<file path="config.mk">
export PLATFORM = ihp-sg13g2
export DESIGN_NAME = exm
export DESIGN_NICKNAME = d
export VERILOG_FILES = /design/src/rtl/ecap5_dproc_pkg.sv /design/src/rtl/exm_alu.sv /design/src/rtl/exm.sv
export SDC_FILE = /design/constraint.sdc
export NUM_CORES = 1
export LEC_CHECK = 0
export CORE_MARGIN = 22
export CORE_UTILIZATION = 61
export CTS_CLUSTER_SIZE = 5
export DETAILED_ROUTE_END_ITERATION = 6
export DONT_BUFFER_PORTS = 1
export MAX_ROUTING_LAYER = Metal4
export PLACE_DENSITY = 0.79
export RECOVER_POWER = 100
export SLEW_MARGIN = 15
export SYNTH_ARGS = -nofsm -noshare
export SYNTH_HDL_FRONTEND = slang
export SYNTH_SLANG_ARGS = --single-unit
export TNS_END_PERCENT = 5
</file>
<file path="constraint.sdc">
create_clock -name clk_i -period 3.35 [get_ports clk_i]
set_clock_uncertainty 0.15 [all_clocks]
set_input_delay 0.5025 -clock clk_i [delete_from_list [all_inputs] [get_ports clk_i]]
set_output_delay 0.5025 -clock clk_i [all_outputs]
set_load 0.1 [all_outputs]
</file>
<file path="src/rtl/ecap5_dproc_pkg.sv">
// Shared encodings for the decode -> execute -> load-store path.
package ecap5_dproc_pkg;

  typedef enum logic [2:0] {
    AluAdd  = 3'd0,
    AluXor  = 3'd1,
    AluOr   = 3'd2,
    AluAnd  = 3'd3,
    AluSlt  = 3'd4,
    AluSltu = 3'd5,
    AluSll  = 3'd6,
    AluSrl  = 3'd7
  } alu_op_t;

  typedef enum logic [2:0] {
    BrNone = 3'd0,
    BrBeq  = 3'd1,
    BrBne  = 3'd2,
    BrBlt  = 3'd3,
    BrBge  = 3'd4,
    BrBltu = 3'd5,
    BrBgeu = 3'd6,
    BrJump = 3'd7
  } branch_cond_t;

  typedef enum logic [1:0] {
    LsByte = 2'd0,
    LsHalf = 2'd1,
    LsWord = 2'd2
  } ls_width_t;

endpackage

</file>
<file path="src/rtl/exm_alu.sv">
// Purely combinational integer ALU used by the execute stage.
module exm_alu
  import ecap5_dproc_pkg::*;
(
  input  logic [31:0] operand1,
  input  logic [31:0] operand2,
  input  logic [2:0]  op,
  input  logic        sub,
  input  logic        arith,
  output logic [31:0] result
);

  logic [4:0]  shamt;
  logic [31:0] sra;

  assign shamt = operand2[4:0];
  // Kept in its own signal so the arithmetic shift stays signed.
  assign sra   = $signed(operand1) >>> shamt;

  always_comb begin
    result = '0;
    unique case (alu_op_t'(op))
      AluAdd:  result = sub ? operand1 - operand2 : operand1 + operand2;
      AluXor:  result = operand1 ^ operand2;
      AluOr:   result = operand1 | operand2;
      AluAnd:  result = operand1 & operand2;
      AluSlt:  result = {31'd0, $signed(operand1) < $signed(operand2)};
      AluSltu: result = {31'd0, operand1 < operand2};
      AluSll:  result = operand1 << shamt;
      AluSrl:  result = arith ? sra : operand1 >> shamt;
      default: result = '0;
    endcase
  end

endmodule

</file>
<file path="src/rtl/exm.sv">
// Execute stage: ALU, branch resolution and load/store request build, registered once
// between decode and load-store with a valid/ready handshake.
module exm
  import ecap5_dproc_pkg::*;
#(
  parameter int unsigned RESET_PC_OFFSET = 0
) (
  input  logic        clk_i,
  input  logic        rst_i,
  input  logic        input_valid_i,
  output logic        input_ready_o,
  input  logic [31:0] pc_i,
  input  logic [31:0] alu_operand1_i,
  input  logic [31:0] alu_operand2_i,
  input  logic [2:0]  alu_op_i,
  input  logic        alu_sub_i,
  input  logic        alu_arith_i,
  input  logic [2:0]  branch_cond_i,
  input  logic [31:0] branch_offset_i,
  input  logic        jalr_i,
  input  logic        ls_enable_i,
  input  logic        ls_write_i,
  input  logic [1:0]  ls_width_i,
  input  logic [31:0] ls_data_i,
  input  logic [31:0] ls_base_i,
  input  logic        reg_write_i,
  input  logic [4:0]  reg_addr_i,
  output logic        output_valid_o,
  input  logic        output_ready_i,
  output logic [31:0] alu_result_o,
  output logic        enable_o,
  output logic        write_o,
  output logic [31:0] write_data_o,
  output logic [3:0]  sel_o,
  output logic        reg_write_o,
  output logic [4:0]  reg_addr_o,
  output logic        branch_o,
  output logic [31:0] branch_target_o,
  output logic        misaligned_o
);

  logic        valid_q, valid_d, enable_q, enable_d, write_q, write_d;
  logic        reg_write_q, reg_write_d, branch_q, branch_d, misaligned_q, misaligned_d;
  logic [31:0] result_q, result_d, wdata_q, wdata_d, target_q, target_d;
  logic [3:0]  sel_q, sel_d;
  logic [4:0]  reg_addr_q, reg_addr_d;

  logic        accept, taken, misaligned, is_jump;
  logic [31:0] alu_out, ls_addr, target;
  logic [3:0]  sel;

  exm_alu u_alu (
    .operand1 (alu_operand1_i),
    .operand2 (alu_operand2_i),
    .op       (alu_op_i),
    .sub      (alu_sub_i),
    .arith    (alu_arith_i),
    .result   (alu_out)
  );

  assign input_ready_o = output_ready_i | ~valid_q;
  assign accept        = input_valid_i & input_ready_o;
  assign is_jump       = branch_cond_t'(branch_cond_i) == BrJump;
  assign ls_addr       = ls_base_i + alu_operand2_i;

  always_comb begin
    taken = 1'b0;
    unique case (branch_cond_t'(branch_cond_i))
      BrBeq:   taken = alu_operand1_i == alu_operand2_i;
      BrBne:   taken = alu_operand1_i != alu_operand2_i;
      BrBlt:   taken = $signed(alu_operand1_i) < $signed(alu_operand2_i);
      BrBge:   taken = $signed(alu_operand1_i) >= $signed(alu_operand2_i);
      BrBltu:  taken = alu_operand1_i < alu_operand2_i;
      BrBgeu:  taken = alu_operand1_i >= alu_operand2_i;
      BrJump:  taken = 1'b1;
      default: taken = 1'b0;
    endcase
    target = (is_jump && jalr_i) ? (alu_operand1_i + branch_offset_i) & ~32'd1
                                 : pc_i + branch_offset_i;
  end

  always_comb begin
    misaligned = 1'b0;
    sel        = 4'h0;
    unique case (ls_width_t'(ls_width_i))
      LsByte: sel = 4'b0001 << ls_addr[1:0];
      LsHalf: begin
        sel        = 4'b0011 << ls_addr[1:0];
        misaligned = ls_addr[0];
      end
      default: begin
        sel        = 4'hF;
        misaligned = |ls_addr[1:0];
      end
    endcase
    if (!ls_enable_i) begin
      misaligned = 1'b0;
      sel        = 4'h0;
    end
  end

  // Registers hold while stalled; only the two pulse outputs self-clear every cycle.
  always_comb begin
    valid_d      = valid_q;
    result_d     = result_q;
    enable_d     = enable_q;
    write_d      = write_q;
    wdata_d      = wdata_q;
    sel_d        = sel_q;
    reg_write_d  = reg_write_q;
    reg_addr_d   = reg_addr_q;
    target_d     = target_q;
    branch_d     = 1'b0;
    misaligned_d = 1'b0;
    if (accept) begin
      // The slot right behind a taken branch is the wrong path: consume it as a bubble.
      valid_d      = ~branch_q;
      result_d     = is_jump ? pc_i + 32'd4 : (ls_enable_i ? ls_addr : alu_out);
      enable_d     = ls_enable_i & ~misaligned;
      write_d      = ls_enable_i & ls_write_i & ~misaligned;
      wdata_d      = ls_data_i << {ls_addr[1:0], 3'b000};
      sel_d        = sel;
      reg_write_d  = reg_write_i & ~misaligned;
      reg_addr_d   = reg_addr_i;
      branch_d     = taken & ~branch_q;
      target_d     = target;
      misaligned_d = misaligned & ~branch_q;
    end else if (input_ready_o) begin
      valid_d = 1'b0;
    end
  end

  always_ff @(posedge clk_i or posedge rst_i) begin
    if (rst_i) begin
      valid_q      <= 1'b0;
      result_q     <= '0;
      enable_q     <= 1'b0;
      write_q      <= 1'b0;
      wdata_q      <= '0;
      sel_q        <= '0;
      reg_write_q  <= 1'b0;
      reg_addr_q   <= '0;
      branch_q     <= 1'b0;
      target_q     <= 32'(RESET_PC_OFFSET);
      misaligned_q <= 1'b0;
    end else begin
      valid_q      <= valid_d;
      result_q     <= result_d;
      enable_q     <= enable_d;
      write_q      <= write_d;
      wdata_q      <= wdata_d;
      sel_q        <= sel_d;
      reg_write_q  <= reg_write_d;
      reg_addr_q   <= reg_addr_d;
      branch_q     <= branch_d;
      target_q     <= target_d;
      misaligned_q <= misaligned_d;
    end
  end

  assign output_valid_o  = valid_q;
  assign alu_result_o    = result_q;
  assign enable_o        = enable_q;
  assign write_o         = write_q;
  assign write_data_o    = wdata_q;
  assign sel_o           = sel_q;
  assign reg_write_o     = reg_write_q;
  assign reg_addr_o      = reg_addr_q;
  assign branch_o        = branch_q;
  assign branch_target_o = target_q;
  assign misaligned_o    = misaligned_q;

endmodule

</file>
-- Yosys cells after proc, flatten, opt, wreduce, memory -nomap -nowiden
Cells that the tools add are included.
- order comparisons: 4
- reductions and logical operators: 5
- equality and inequality tests: 17
- mux-type cells: 15
- shifts and indexed selects: 6
- bitwise gates (word level): 14
- add/sub/neg operators: 6
- operators with widths (cell ; number):
    $pmux 32 s8 ; 1
    $mux 32 ; 5
    $add 32x32->32 ; 4
    $ge 32x32->1 ; 2
    $lt 32x32->1 ; 2
    $shl 32x5->32 ; 2
    $add 32x3->32 const B ; 1
    $and 32x32->32 ; 1
    $eq 32x32->1 ; 1
    $ne 32x32->1 ; 1
    $or 32x32->32 ; 1
    $shr 32x5->32 ; 1
    $sshr 32x5->32 ; 1
    $sub 32x32->32 ; 1
    $xor 32x32->32 ; 1
    $eq 3x3->1 const B ; 8
    $eq 3x2->1 const B ; 4
    $pmux 4 s2 ; 1
    $and 1x1->1 ; 7
    $pmux 1 s7 ; 1
    $eq 3x1->1 const B ; 2
    $mux 1 ; 5
    $mux 4 ; 1
    $shl 1x2->4 const A ; 1
    10 further kinds ; 12
- input bits: 215
- output and inout port bits: 112
- register bits: 111
- logic and storage cells: 78

-- Depth between registers and ports, before layout
- depth after elaboration: 6
- depth in mapped cells: 25
- depth with buffers taken out: 19

-- By module
From an unflattened synthesis, not the netlist that was laid out.
- cell total of the unflattened synthesis: 3201
- area, all modules: 35585.4 sq um
- modules (own cells, without submodules) (module ; instances ; cells an instance ; seq. area each (sq um) ; area an instance (sq um)):
    exm ; 1 ; 1768 ; 5437.8 ; 21383.1
    exm_alu ; 1 ; 1433 ; 0.0 ; 14202.3

-- Least setup slack after synthesis
OpenSTA, ideal clock, no wires.
- path kind: input -> register
- start point: input pc_i[5]
- end point: register result_q[31] (netlist: alu_result_o[31])
- library setup time: 0.127 ns
- data required time: 3.073 ns
- arrival time: 3.136 ns
- cell stages on the path: 25
- buffers on the path: 6
- slack: -0.063 ns
- cell sequence: buf_16 nand4_1 nor2_2 nand3_1 nor2_2 and4_1 buf_4 and3_2 and2_2 buf_8 and3_2 buf_8 nand3_1 nor2_2 and2_2 buf_8 and3_2 buf_8 nand3_1 nor2_2 nand3_1 xor2_1 a21oi_2 o21ai_1 o21ai_1
- cells in the longest elaborated chain, start to end: 2
- ends and longest elaborated chain (item ; RTL line ; RTL):
    from (decl) ; exm.sv:12 ; input logic [31:0] pc_i,
    $add 32x3->32 ; exm.sv:118 ; result_d = is_jump ? pc_i + 32'd4 : (ls_enable_i ? ls_addr : alu_out);
    $mux 32 ; exm.sv:118 ;
    to (signal assigned) ; exm.sv:148 ; result_q <= result_d;
    to (decl) ; exm.sv:44 ; logic [31:0] result_q, result_d, wdata_q, wdata_d, target_q, target_d;
No other way between the ends.
A chain may end at the register's enable or synchronous reset.

-- Worst setup path after layout
- start point: input alu_operand2_i[1]
- end point: register result_q[26] (netlist: alu_result_o[26])
- cells in the longest elaborated chain, start to end: 5
- elaborated cells between the ends (all ways): 11
- classes of those cells: add/sub (3); shift (3); mux (5)
- ends and longest elaborated chain (item ; RTL line ; RTL):
    from (decl) ; exm.sv:14 ; input logic [31:0] alu_operand2_i,
    $add 32x32->32, or another cell as far along ; exm_alu.sv:23 ; AluAdd: result = sub ? operand1 - operand2 : operand1 + operand2;
    $mux 32, on equally long branches ; exm_alu.sv:23, exm_alu.sv:30 ;
    $pmux 32 s8 ; exm_alu.sv:22 ; unique case (alu_op_t'(op))
    $mux 32 * (2 in series) ; exm.sv:118 ;
Every way passes the cells marked *; elsewhere a longest branch is shown, timed or not.

==> results.md <==
* Maximum vdd ir drop at ~7.6 mV
* Worst Path Max Fanout at just over 60
* CTS Sinks at around 110
* Vias in the first global route at 18740
* Vias per inst at between 7 and 8
* DR pass1 iterations at 6
* Core ar. at 53570 um^2
* R2r setup slk at about 1.1 ns
* Critical Path Start: alu_operand2_i[1]
* ANT nets after route at 0
* Leak at about 1.5 uW
* Top Family by Delay on Critical Path: compound AO/OA/AOI/OAI gates
* CP Launch Type: primary input
* Setup CP Type: primary input to flop
* Yosys warnings at 1
* Initial DRC count at ~2100
* Routed WL at roughly 95000 um
* Die Wd at between 200 and 300 um
* Net Count, Synth at around 3100
* Sequential share of power at 0.546
* Clk network pwr share at 0.181
* CP arrival at between 3 and 4 ns
* # IOs at around 330
* Ant diodes at 0
* Worst skew pair latency at around 0.31 ns
* GRT overflow at 0
* Worst path buffer plus inverter count at 3
* Most used cell, CP: a21oi_1
* Root Driver: buf_8
* Netlist cell types at 38
* Hold/Removal Path Class: primary input to flop
* Final std cells w/o fill at 2732
* Tot Pwr at around 6000 uW
* Resize count post-CTS at 0
* CTS Hold Buffers Added at 0
* Layout Nets at 2948
* Crit path depth at 21
* Mean Syn Cell Area at ~11 um^2
* Dpl hpwl at slightly below 80000 um
* DR DRC count at 0
* Largest net degree at the start of global routing at 63
* Crit path largest cell delay at 0.25 ns
* Pin slew with the least headroom to its limit at ~0.57 ns
* CTS tree: done
* Post-route design area at roughly 32000 um^2
* Status: finished with violations
* Fill cells at approximately 3100
* RR Endpoint: branch_target_o[6]
* First-pass GRT wire length at roughly 140000 um
* Cells after DPL at approximately 2700
* Final setup violation count at 0
* FF+latch count, synth at ~110
* DP Area at between 30000 and 40000 um^2
* Hold Crit Start: reg_write_i
* Worst setup endpoint: alu_result_o[26]
* Seq/Total Area, Yosys at 0.1644
* Share of post-route cells with drive strength above 1 at 0.01391
* Slowest-stage cell, CP: or4_1
* Chip Height at about 280 um
* Syn Inst Count at around 2900
* DR vias at just over 20000
* N_taps at 0
* Row count at 61
* FF-to-FF path depth at 9
* Max Transition Viols Final at 0
* Total track usage at 0.2164
* Final min period at 3.174 ns
* Port Buffers at 0
* Peak Freq at 0.3151 GHz
* Final core occ at 0.5921
* Mapped Area at ~33000 um^2
* Failing checks: fanout limit
* CTS Buffer Depth at 2
* Critical-path cell list: nor2b_1, o21ai_1, a21oi_1, and2_1, nand3b_1, a221oi_1, o21ai_1, buf_1, nand3_1, a21o_1, a21oi_1, a221oi_1, or4_1, buf_1, a21oi_1, buf_1, nor4_1, nor3_1, xor2_1, a21oi_1, o21ai_1
* Antenna violations before repair at 0
* H-tree depth at 4
* Max-cap violations at 0
* Crit end category: flop
* Reg2reg start: output_valid_o
* Unrepaired setup endpoints after global routing: no
* Slew HR at 0.7727
* Routed length per placed instance at 34.73 um
* Ys flop type: dfrbpq_1
* Final Hold Violating Endpoints at 0
* Internal at 3555 uW
* Starting Density at 0.6174
* Max-fanout violation count at 1
* Comb power frac at 0.272
* Net Sw Frac at 0.4042
* Tcrit/Tclk final at 0.9474
* Layout area overhead at -4.087%
* Inserted Clock Buffers at 17
* Routability cong. at 0.8013
* PD cells at about 190 nW/um^2
* Die area at 76640 um^2
* Switching pwr at 2413 uW
* Req. time, crit path at ~3.4 ns
* Clock slew at reported path FFs at approximately 0.030 ns
logic make-up (layout without fill, tap and decap cells):
logic type                Yosys count  after routing  synth area share
muxes                             147            147           0.08428
and+or+nand+nor                  1124           1124            0.2833
AOI/OAI and AO/OA                 805            805            0.2419
xor gates and xnor gates          241            241            0.1058
DFF                               111            111            0.1644
buffers and inverters             464            304            0.1202
cell usage in the layout, fill, tap and decap left out:
cell	instances
buf_2	2
or4_1	7
nor3_2	2
and3_1	11
nor2_1	371
mux4_1	6
a221oi_1	63
xnor2_1	159
nor3_1	87
nor4_1	53
nand2_2	1
buf_8	1
and2_2	2
inv_1	108
nand3_1	55
mux2_1	141
dfrbpq_1	111
nand2b_1	39
or3_1	19
or2_1	35
and4_1	2
nand2_1	312
buf_1	177
nand4_1	13
a21oi_1	303
a22oi_1	78
and2_1	63
and3_2	3
nand3b_1	9
nor2b_1	31
a21o_1	55
o21ai_1	304
xor2_1	82
nor4_2	4
buf_16	16
a21oi_2	2
nor2_2	5
worst register-to-register path, delay by kind of cell (launching register included):
| family | cells | stage delay, ns |
|---|---|---|
| compound gates | 1 | 0.05 |
| simple gates | 3 | 0.42 |
| flops | 1 | 0.46 |
| buf+inv | 5 | 0.98 |
worst min-delay path by stage:
stage                                     end  slack (ns)  depth (start not counted)
after floorplan                       write_o        0.38                          2
after global routing           output_valid_o        0.10                          2
final                             reg_write_o        0.15                          2
after detailed placement  branch_target_o[15]        0.40                          2
after global placement       write_data_o[19]        0.40                          2
after CTS                         reg_write_o        0.11                          2
routing by layer:
layer	wire length, um	up-vias	track usage
Metal5	0	-	-
Metal2	40490	9567	0.3636
Metal3	44760	1410	0.2611
Metal4	9623	0	0.01224
Metal1	-	9583	-
repair_timing:
action | CTS | global route
setup buffers | 0 | 1
endpoints found under the hold margin | 0 | 0
endpoints found under the setup margin | 0 | 2
per-stage QoR:
stage	hold WS, ns	TNS [ns]	setup WS (ns)
after floorplan	0.3811	0	0.01255
after global placement	0.4016	0	0.01889
after detailed placement	0.4040	-0.2920	-0.08228
after CTS	0.1055	0	0.2576
after global routing	0.1018	0	0.002693
final	0.1478	0	0.1762
state kept, by name, summed over array words and instances (netlist names):
signal           flops
alu_result_o        32
output_valid_o       1
reg_addr_o           5
branch_o             1
reg_write_o          1
branch_target_o     32
write_o              1
write_data_o        32
sel_o                4
enable_o             1
misaligned_o         1
cell usage after synthesis (39+ instances only):
cell	n	area, um^2
nand2_1	312	2264
dfrbpq_1	111	5438
mux2_1	141	2558
nor2_1	370	2685
a22oi_1	78	846.2
buf_1	262	1901
nand2b_1	39	353.8
and2_1	63	571.5
buf_2	42	381.0
a221oi_1	63	914.5
o21ai_1	304	2758
inv_1	107	582.4
nor3_1	86	780.2
xnor2_1	159	2308
nor4_1	53	577.0
a21oi_1	302	2740
nand3_1	55	499.0
a21o_1	55	698.5
xor2_1	82	1190
power groups by stage:
stage               clock network (uW)  registers (uW)  logic (uW)
finish                            1080            3260        1630
floorplan                            0            3200        1420
global route                      1140            3290        1770
global placement                     0            3280        1530
CTS                               1090            3270        1580
detailed placement                   0            3280        1570
area by class of cell:
| class | instances | area (um^2) | area share |
|---|---|---|---|
| Multi-Input combinational cell | 2317 | 23640 | 0.7453 |
| Timing Repair Buffer | 179 | 1303 | 0.04107 |
| Sequential cell | 111 | 5438 | 0.1714 |
| Clock inverter | 1 | 5.443 | 0.0001716 |
| Inverter | 107 | 582.4 | 0.01836 |
| Clock buffer | 17 | 749.3 | 0.02362 |
Note: power is estimated with default switching activity, not from simulation.
